**src/rtl/hazard_ctrl.sv**
```systemverilog
`default_nettype none
// ------------------------------------------------------------------------
// hazard_ctrl : forwarding, stall/flush and multi-cycle MD control, rev 1.0
// ------------------------------------------------------------------------
module hazard_ctrl #(
   parameter int REGW         = 5,
   parameter int MD_LAT       = 32,
   parameter int EARLY_BRANCH = 0,
   parameter int CNT_W        = 32
) (
   input  logic             clk,
   input  logic             reset,
   input  logic [REGW-1:0]  rsD,
   input  logic [REGW-1:0]  rtD,
   input  logic [REGW-1:0]  rsE,
   input  logic [REGW-1:0]  rtE,
   input  logic [REGW-1:0]  writeRegE,
   input  logic [REGW-1:0]  writeRegM,
   input  logic [REGW-1:0]  writeRegW,
   input  logic             regWriteE,
   input  logic             regWriteM,
   input  logic             regWriteW,
   input  logic             memToRegE,
   input  logic             memToRegM,
   input  logic             branchD,
   input  logic             jumpD,
   input  logic             PCSrcE,
   input  logic             PCSrcD,
   input  logic             mdStartE,
   input  logic             mdUseD,
   output logic             stallF,
   output logic             stallD,
   output logic             flushD,
   output logic             flushE,
   output logic [1:0]       forwardAE,
   output logic [1:0]       forwardBE,
   output logic             forwardAD,
   output logic             forwardBD,
   output logic             mdBusy,
   output logic             mdDone,
   output logic [CNT_W-1:0] stallCount,
   output logic [CNT_W-1:0] flushCount
);

   localparam logic       EB        = (EARLY_BRANCH != 0);
   localparam logic [7:0] MD_RELOAD = 8'(MD_LAT - 1);

   typedef enum logic [1:0] {
      MD_IDLE = 2'd0,
      MD_BUSY = 2'd1,
      MD_DONE = 2'd2
   } md_state_t;

   md_state_t  md_state;
   logic [7:0] md_cnt;
   logic       busy_q;
   logic       done_q;

   logic       lw_stall;
   logic       br_stall;
   logic       md_stall;
   logic       stall_raw;
   logic       stall_fin;
   logic       rsd_hit_e;
   logic       rtd_hit_e;
   logic       rsd_hit_m;
   logic       rtd_hit_m;

   // Status is registered but forced low combinationally while reset is held.
   assign mdBusy = busy_q & ~reset;
   assign mdDone = done_q & ~reset;

   always_comb begin
      rsd_hit_e = (writeRegE != '0) && (writeRegE == rsD);
      rtd_hit_e = (writeRegE != '0) && (writeRegE == rtD);
      rsd_hit_m = (writeRegM != '0) && (writeRegM == rsD);
      rtd_hit_m = (writeRegM != '0) && (writeRegM == rtD);

      lw_stall  = memToRegE && (rtE != '0) && ((rtE == rsD) || (rtE == rtD));
      br_stall  = EB && branchD &&
                  ((regWriteE && (rsd_hit_e || rtd_hit_e)) ||
                   (memToRegM && (rsd_hit_m || rtd_hit_m)));
      md_stall  = mdUseD && (mdBusy || mdStartE);
      stall_raw = lw_stall | br_stall | md_stall;

      // With late branches a taken branch squashes whatever was stalled.
      stall_fin = (!EB && PCSrcE) ? 1'b0 : stall_raw;

      stallF    = 1'b0;
      stallD    = 1'b0;
      flushD    = 1'b1;
      flushE    = 1'b1;
      forwardAE = 2'b00;
      forwardBE = 2'b00;
      forwardAD = 1'b0;
      forwardBD = 1'b0;

      if (!reset) begin
         stallF = stall_fin;
         stallD = stall_fin;
         if (EB) begin
            flushD = (PCSrcD | jumpD) & ~stall_fin;
            flushE = stall_fin;
         end else begin
            flushD = PCSrcE | (jumpD & ~stall_fin);
            flushE = PCSrcE | stall_raw;
         end

         if ((rsE != '0) && regWriteM && (writeRegM == rsE))
            forwardAE = 2'b10;
         else if ((rsE != '0) && regWriteW && (writeRegW == rsE))
            forwardAE = 2'b01;

         if ((rtE != '0) && regWriteM && (writeRegM == rtE))
            forwardBE = 2'b10;
         else if ((rtE != '0) && regWriteW && (writeRegW == rtE))
            forwardBE = 2'b01;

         forwardAD = EB && (rsD != '0) && regWriteM && (writeRegM == rsD);
         forwardBD = EB && (rtD != '0) && regWriteM && (writeRegM == rtD);
      end
   end

   // A start request while already busy is ignored and does not reload.
   always_ff @(posedge clk) begin
      if (reset) begin
         md_state <= MD_IDLE;
         md_cnt   <= 8'd0;
         busy_q   <= 1'b0;
         done_q   <= 1'b0;
      end else begin
         case (md_state)
            MD_IDLE: begin
               if (mdStartE) begin
                  md_state <= MD_BUSY;
                  md_cnt   <= MD_RELOAD;
                  busy_q   <= 1'b1;
               end
            end
            MD_BUSY: begin
               if (md_cnt == 8'd0) begin
                  md_state <= MD_DONE;
                  busy_q   <= 1'b0;
                  done_q   <= 1'b1;
               end else begin
                  md_cnt   <= md_cnt - 8'd1;
               end
            end
            MD_DONE: begin
               done_q <= 1'b0;
               if (mdStartE) begin
                  md_state <= MD_BUSY;
                  md_cnt   <= MD_RELOAD;
                  busy_q   <= 1'b1;
               end else begin
                  md_state <= MD_IDLE;
               end
            end
            default: begin
               md_state <= MD_IDLE;
               busy_q   <= 1'b0;
               done_q   <= 1'b0;
            end
         endcase
      end
   end

   always_ff @(posedge clk) begin
      if (reset) begin
         stallCount <= '0;
         flushCount <= '0;
      end else begin
         if (stallD && (stallCount != '1))
            stallCount <= stallCount + 1'b1;
         if ((flushD | flushE) && (flushCount != '1))
            flushCount <= flushCount + 1'b1;
      end
   end

endmodule
`default_nettype wire
```
**config.mk**
```make
export PLATFORM = asap7
export DESIGN_NAME = hazard_ctrl
export DESIGN_NICKNAME = d
export VERILOG_FILES = /design/src/rtl/hazard_ctrl.sv
export SDC_FILE = /design/constraint.sdc
export NUM_CORES = 1
export LEC_CHECK = 0
export BUFFER_PORTS_ARGS = -buffer_cell BUFx4_ASAP7_75t_R
export CORE_ASPECT_RATIO = 0.75
export CORE_UTILIZATION = 61
export CORNER = WC
export CTS_BUF_LIST = BUFx2_ASAP7_75t_R
export DETAILED_ROUTE_END_ITERATION = 10
export GPL_TIMING_DRIVEN = 0
export PLACE_DENSITY = 0.89
export RECOVER_POWER = 100
export SLEW_MARGIN = 5
export SYNTH_ARGS = -nofsm -noshare
export SYNTH_HDL_FRONTEND = slang
export SYNTH_SLANG_ARGS = --single-unit
```
**constraint.sdc**
```tcl
# times in ps, capacitances in fF
create_clock -name clk -period 910 [get_ports clk]
set_clock_uncertainty 15 [all_clocks]
set_input_delay 45.5 -clock clk [delete_from_list [all_inputs] [get_ports clk]]
set_output_delay 45.5 -clock clk [all_outputs]
set_load 2 [all_outputs]
```
# Yosys cells after proc, flatten, opt, wreduce, memory -nomap -nowiden
# Cells that the tools add are included.
dict set report op_classes {
  n_addsub 3
  eq_ne 14
  muxes 22
  bitwise_logic 10
  n_reduce_logical 25
}
# cell n
set ops {}
lappend ops {{32-bit by 1-bit adder with 32-bit output (second input constant)} 2}
lappend ops {{32-bit inequality test (second input constant)} 2}
lappend ops {{5-bit == test} 6}
lappend ops {{8-bit two-way mux} 2}
lappend ops {{8-bit one-hot mux with 2 select lines} 1}
lappend ops {{1-bit logical AND} 13}
lappend ops {{2-bit two-way mux} 6}
lappend ops {{1-bit two-way mux} 10}
lappend ops {{5-bit nonzero test} 2}
lappend ops {{8-bit zero test} 1}
lappend ops {{8-bit by 1-bit subtractor with 8-bit output (second input constant)} 1}
lappend ops {{2-bit inequality test (second input constant)} 3}
lappend ops {{2-bit one-hot mux with 3 select lines} 1}
lappend ops {{2-bit AND reduction} 3}
lappend ops {{1-bit OR} 4}
lappend ops {{1-bit one-hot mux with 2 select lines} 2}
lappend ops {{1-bit bitwise AND} 3}
lappend ops {{1-bit NOT} 3}
lappend ops {{3-bit AND reduction} 1}
lappend ops {{2-bit by 1-bit == test with 1-bit output (second input constant)} 1}
lappend ops {{2-bit == test (second input constant)} 1}
lappend ops {{2-bit zero test} 1}
lappend ops {{1-bit logical OR} 2}
lappend ops {{2-bit by 1-bit inequality test with 1-bit output (second input constant)} 1}
lappend ops {{other kinds (2)} 2}
dict set report word_totals {
  regBits 76
  out_inout_bits 76
  word_cells 80
}

# Logic depth before layout (Yosys ltp)
# Gate-level depths: netlist of run 1.
dict set report depth {
  ltp_word 12
  mapped_depth 10
  ltp_nobuf 7
}

# Worst setup path before layout of run 1
# OpenSTA, ideal clock, no wires.
dict set report synth_path {
  kind {register -> register}
  from {register stallCount[1]}
  to {register stallCount[6]}
  setup_ps 26.9
  arrival_ps 571.9
  t_required_ps 868.1
  setup_slack_ps 296.2
  stages_incl_launch_ff 10
  path_buffers 4
  period_less_slack_ps 613.8
  path_cell_list {DFFHQNx1 -> OR5x2 -> OR5x1 -> BUFx6f -> OR4x1 -> BUFx6f -> OAI22x1 -> BUFx4f -> OA211x2 -> BUFx6f}
}
dict set report synth_via {
  elab_chain_len 2
  word_cells_on_any_way 3
  cone_classes {add/sub (1); eq/ne (1); reduce/logical (1)}
}
# element line
set synth_lines {}
lappend synth_lines {{from (decl)} 41} ;# output logic [CNT_W-1:0] stallCount,
lappend synth_lines {{from (signal assigned)} 174} ;# stallCount <= stallCount + 1'b1;
lappend synth_lines {{branches (longest 2 deep; another with 32-bit by 1-bit adder with 32-bit output)} n/a}
# Parallel ways; which one is timed is not known.
# A chain may end at the register's enable or synchronous reset.

# Worst setup path in the final report of run 1
dict set report layout_path {
  from {register stallCount[1]}
  to {register stallCount[23]}
}
# The elaborated chain is that of the path after synthesis.

==> summary.txt, run 1 <==
Final period util - 0.816
M4 wire length - 224 µm
Fillers - 531
Max Slew Vio Count - 0
reported max-cap violation count - 0
Critical Path Max Stage Delay - 120 ps
CP arrival - 800 ps
clock slew at reported path FFs - 59 ps
pwr/cell area - 1810 mW/mm²
Worst Tran Pin Value - 129 ps
largest net degree at the start of global routing - 13
GRT overflow - 0
drt initial violations - 101
hold slack - 19.0 ps
Data required, critical path - 967 ps
sequential cell area fraction in the yosys report - 0.329
# resized after CTS - 0
Static Leak - 1.18 µW
wl on M2 - 541 µm
first-pass GRT wire length - 2380 µm
Die Ht - 11.1 µm
critical path cell sequence - OR5x2 -> OR5x1 -> BUFx2 -> OR4x1 -> BUFx2 -> OA22x2 -> BUFx2 -> BUFx2 -> AND3x1 -> AOI211x1
post-synth top area cell - DFFHQNx1
Final setup viols - 0
Synth area leaders - DFFHQNx1, XNOR2x2, INVx1
critical path startpoint category - flop
routed vias/inst - 7.54
Final nets - 712
Peak VDD IR - 0.841 mV
Critical Path End Type - flop
area of the multi-input gates - 37.6 µm²
starting density of the core - 0.624
antenna viol nets, final - 0
Worst-Skew Late Latency - 101 ps
Total Wirelength - 1500 µm
outcome - completed
CTS Buf Count - 9
CP most frequent cell - BUFx2
Routed WL per cell - 2.04 µm
Tightest Hold Check Type - in -> reg
Synth-to-Final Area Change - 20.5%
Mean Syn Cell Area - 0.125 µm²
post-DP HPWL - 1170 µm
CP top delay family - simple AND/OR/NAND/NOR gates
num rows - 33
FMAX - 1350 MHz
RSZ-0062 raised after global routing - no
Crit Path Class - reg -> reg
H-tree Lvls - 3
most frequent cells in the layout - BUFx4, INVx1, DFFHQNx1, BUFx2, AND3x1
TritonRoute pass-1 iters - 3
TritonCTS clock tree - built
layout cell share with drive strength beyond 1 - 0.417
Worst slew margin - 0.597
Syn. warnings - 1
Final Wtd Congestion - 0.551
top cell type's share of synthesized area - 0.329
CORE AREA - 108 µm²
vias - 5539
I/O pin count - 124
Critical path buffers and inverters - 4
PortBufs - 112
number of global-route vias before repair - 5113
M3 wire len - 689 µm
postcts setup bufs - 0
die area - 157 µm²
Critical Path Fanout Max - 10
TNS Setup - 0 ps
die extent in x - 14.1 µm
Yosys reg bits - 76
Antenna Cells - 0
CTS Root Cell - BUFx2
clk buf depth - 2
Register Area - 22.2 µm²
fin crit period - 743 ps
synthesized area - 67.3 µm²
CP max stage cell - DFFHQNx1
commonest non-fill, non-tap cell in the layout - BUFx4
Remaining DRCs - 0
count of unique library cells instantiated by Yosys - 38
Gate Count Post-Synth - 538
Clock Sinks - 76
GRT Overall Usage - 0.117
final hold violation count - 0
[final cells by class]
| class | count | area share |
|---|---|---|
| plain buffers | 40 | 0.0360 |
| clock buffers | 12 | 0.0108 |
| clock inverters | 4 | 0.00378 |
| inverters | 83 | 0.0449 |
| multi-input cells | 338 | 0.464 |
| flip-flops and latches | 76 | 0.273 |
| well taps | 66 | 0.0237 |
| tie cells | 2 | 0.00108 |
| repair buffers | 114 | 0.143 |
[path summary, 6_finish.rpt]
path | from | to | slack (ps) | depth (start not counted)
worst max register to register | stallCount[1] | stallCount[23] | 167 | 10
worst min-delay path | reset | md_cnt[7] | 19 | 4
worst min register to register | stallCount[16] | stallCount[16] | 69 | 1
worst max-delay path | stallCount[1] | stallCount[23] | 167 | 10
[power breakdown]
group          switching (µW)  internal [µW]  leakage, µW  total [µW]
clock network            26.5           11.8       0.0159        38.3
logic                    11.7           14.4        0.974        27.1
registers                1.83           79.6        0.194        81.6
[worst register-to-register path: cells and delay by family, from the launching register on]
family                 cells  stage delay (ps)
and+or+nand+nor            4              284
buffers and inverters      4              227
DFF                        1              120
AOI/OAI and AO/OA          2               70
[sequential cells by signal, indices dropped and copies added (netlist names)]
name,count
md_cnt,8
stallCount,32
md_state,2
flushCount,32
done_q,1
busy_q,1
[synthesized netlist by cell type, drive strengths merged]
cell	number
OA31	2
NAND3	2
AND4	11
AO21	33
TIELO	1
NOR3	4
OR3	32
OA211	23
AND2	9
OAI22	2
AO32	1
NAND2	10
NOR2	28
OA22	1
OA21	18
OR5	11
AOI21	11
INV	83
AND3	38
AOI22	1
OR2	13
AO31	8
AND5	7
XNOR2	29
OAI21	10
DFFHQN	76
OR4	22
AOI211	9
BUF	40
AOI221	3
[repair_timing]
item	4_1_cts	5_1_grt
hold endpoints to repair	1	0
hold buffers	2	0
setup endpoints to repair	0	0
[cells by family after synthesis]
group | count (synthesis) | share of synthesized area
xor+xnor | 29 | 0.0691
compound gates | 122 | 0.224
simple gates | 187 | 0.266
other cells | 1 | 0.000650
flops | 76 | 0.329
buf+inv | 123 | 0.111
[layer usage]
metal  vias up  track usage  part of all wire
M6           0            0                 0
M7           -            0                 0
M2        2916        0.263              0.36
M3         445        0.224              0.46
M5           0       0.0259             0.028
M1        2115            -                 -
M4          63       0.0607              0.15
[per-stage QoR]
stage	utilization	worst slack, ps	power, µW	instances	instance area (µm²)
3_3_place_gp	0.749	255	112	717	80.7
4_1_cts	0.761	238	147	735	82.0
6_report	0.752	167	147	735	81.1
2_1_floorplan	-	296	104	539	67.3
3_5_place_dp	0.749	247	112	717	80.7
5_1_grt	0.752	152	151	735	81.1
Note: power is estimated with default switching activity, not from simulation.
==> inputs of run 2 (changes only) <==
- ABC_AREA: default -> 1
- CORE_UTILIZATION: 61 -> 59
- PLACE_DENSITY: 0.89 -> 0.85
- clock period: 910 -> 750 ps (I/O delays scaled with it)
==> run 2 against run 1 <==
Die area increased by 28%. Worst hold slack got worse by 4.9 ps. Non-clock buffer count decreased by 6. Largest cell class unchanged. Combinational power increased by 68%. Synthesized cell count increased by 39%. Design area increased by 25%. Area after synthesis increased by 30%. Setup slack got worse by 43 ps. Sequential share of layout area decreased by 5.5 points. First-iteration DRC count decreased by 16%.
==> summary.txt, run 2 <==
r2r worst-path depth - 9
reported max-cap violation count - 0
drt initial violations - 85
# resized after CTS - 0
post-DP HPWL - 1470 µm
Syn. warnings - 1
Final Wtd Congestion - 0.582
Yosys reg bits - 76
die extent in x - 16.0 µm
pwr/cell area - 1880 mW/mm²
PortBufs - 107
Psw - 59.0 µW
synthesized area - 87.3 µm²
CORE AREA - 143 µm²
worst reg2reg path startpoint - stallCount[0]
final hold violation count - 0
Tightest Hold Check Type - in -> reg
top cells by count, synth - INVx1, NOR2x1, AOI21x1
most frequent cells in the layout - INVx1, NOR2x1, BUFx4, AOI21x1, DFFHQNx1
Remaining DRCs - 0
Data required, critical path - 810 ps
fin crit period - 626 ps
M4 wire length - 194 µm
Antenna Cells - 0
Final setup viols - 0
commonest non-fill, non-tap cell in the layout - INVx1
GRT Overall Usage - 0.111
Internal - 131 µW
Static Leak - 1.37 µW
Critical Path Source - stallCount[0]
num rows - 38
first-pass GRT wire length - 2920 µm
Critical Path End Type - flop
Clock Sinks - 76
Peak VDD IR - 1.03 mV
Routed WL per cell - 1.87 µm
outcome - completed
asr flop ratio synth - 0
M3 wire len - 821 µm
Synth-to-Final Area Change - 16.1%
Largest regs - flushCount x32, stallCount x32, md_cnt x8
antenna viol nets, final - 0
Die Ht - 12.5 µm
GRT overflow - 0
clock slew at reported path FFs - 60 ps
TNS Setup - 0 ps
sequential cell area fraction in the yosys report - 0.254
sequential power share - 0.522
postcts setup bufs - 0
TritonCTS clock tree - built
worst reg-to-reg setup slack - 124 ps
Worst R2R End - stallCount[21]
Most used DFF post-synth - DFFHQNx1
Total Wirelength - 1780 µm
clock share of power - 0.240
pre-CTS setup slack - 219 ps
wl on M2 - 709 µm
layout cell share with drive strength beyond 1 - 0.281
CP arrival - 686 ps
starting density of the core - 0.608
post-synth top area cell - DFFHQNx1
Net Sw Frac - 0.309
vias - 6616
Synth area leaders - DFFHQNx1, AOI21x1, NOR2x1
CTS Root Cell - BUFx2
top cell type's share of synthesized area - 0.254
RSZ-0062 raised after global routing - no
Crit Path Class - reg -> reg
routed vias/inst - 6.96
I/O pin count - 124
critical path startpoint category - flop
cell with the most instances after synthesis - INVx1
total power - 191 µW
TritonRoute pass-1 iters - 4
final worst setup slack - 124 ps
CTS Buf Count - 9
count of unique library cells instantiated by Yosys - 31
die area - 201 µm²
H-tree Lvls - 3
Max Slew Vio Count - 0
largest net degree at the start of global routing - 13
Comb power frac - 0.238
FMAX - 1600 MHz
Gate Count Post-Synth - 749
Worst Tran Pin Value - 172 ps
Mean Syn Cell Area - 0.117 µm²
Min-Delay Path Depth - 6
Final nets - 919
Worst slew margin - 0.462
Final period util - 0.835
clk buf depth - 2
Worst-Skew Late Latency - 103 ps
worst hold start - PCSrcE
number of global-route vias before repair - 6352
Hold Path Sink - stallCount[29]
Critical Path Fanout Max - 10
[run 2: changes by cell type after synthesis, sizes merged, moves of 13 or more]
cell | previous run | this run
AOI21 | 11 | 99
NOR2 | 28 | 111
NAND2 | 10 | 75
OAI21 | 10 | 54
XOR2 | 0 | 39
INV | 83 | 117
OR3 | 32 | 5
NAND3 | 2 | 23
OA211 | 23 | 3
AND3 | 38 | 19
OR4 | 22 | 4
XNOR2 | 29 | 15
OR2 | 13 | 0
[run 2: critical path, cell delays in order, from the launching register on]
cell	delay [ps]
DFFHQNx1	112
NOR2x1	50
NAND2x2	41
NOR3x1	70
NAND3x2	51
NOR3x1	51
NOR2x1	96
BUFx6f	66
NAND2x1	21
AOI21x1	19
[run 2: worst max path at each step]
stage,depth (start not counted),endpoint
finish,9,stallCount[21]
floorplan,9,stallCount[10]
global route,9,stallCount[21]
global placement,10,flushCount[30]
detailed placement,10,flushCount[30]
CTS,9,stallCount[21]
[run 2: cell type report]
type                            instances  area [µm²]
Multi-Input combinational cell        517        56.6
Clock buffer                           10       0.729
Sequential cell                        76        22.2
Timing Repair Buffer                  110        11.1
Clock inverter                          5       0.350
Buffer                                 38        2.97
Tie cell                                2      0.0875
Tap cell                               76        2.22
Inverter                              117        5.12
Fill cell                             773        42.1
[run 2: power groups by stage]
stage / logic (µW) / registers (µW) / clock network (µW)
after global placement: 44.0 / 104 / 0
after detailed placement: 45.1 / 104 / 0
after floorplan: 34.9 / 104 / 0
after global routing: 47.2 / 100 / 49.2
after CTS: 45.4 / 99.8 / 46.5
final: 45.4 / 99.8 / 45.8
[run 2: cell families (layout without fill, tap and decap cells)]
family	after synthesis	in the layout	synth area share
xor+xnor	54	54	0.0992
buf+inv	155	280	0.0935
other cells	1	2	0.000501
flops	76	76	0.254
simple gates	271	271	0.306
compound gates	192	192	0.247
[run 2: what timing repair did]
| action | CTS | global route |
|---|---|---|
| endpoints found under the hold margin | 6 | 0 |
| endpoints found under the setup margin | 0 | 0 |
| hold buffers | 3 | 0 |
[run 2: stage by stage]
| stage | std cells | cell area, µm² | utilization | hold slack [ps] |
|---|---|---|---|---|
| finish | 951 | 101 | 0.707 | 14.1 |
| global route | 951 | 101 | 0.707 | 8.52 |
| CTS | 951 | 102 | 0.709 | 10.8 |
| detailed placement | 933 | 100 | 0.700 | 70.1 |
| global placement | 933 | 100 | 0.700 | 69.8 |
| floorplan | 750 | 87.3 | - | 66.4 |
[run 2: routing by layer]
metal  up-vias  share of wire  GRT usage
M1        2616              -          -
M2        3540           0.40      0.249
M3         391           0.46      0.219
M4          69           0.11     0.0448
M5           0          0.031     0.0278
M6           0              0          0
M7           -              0          0
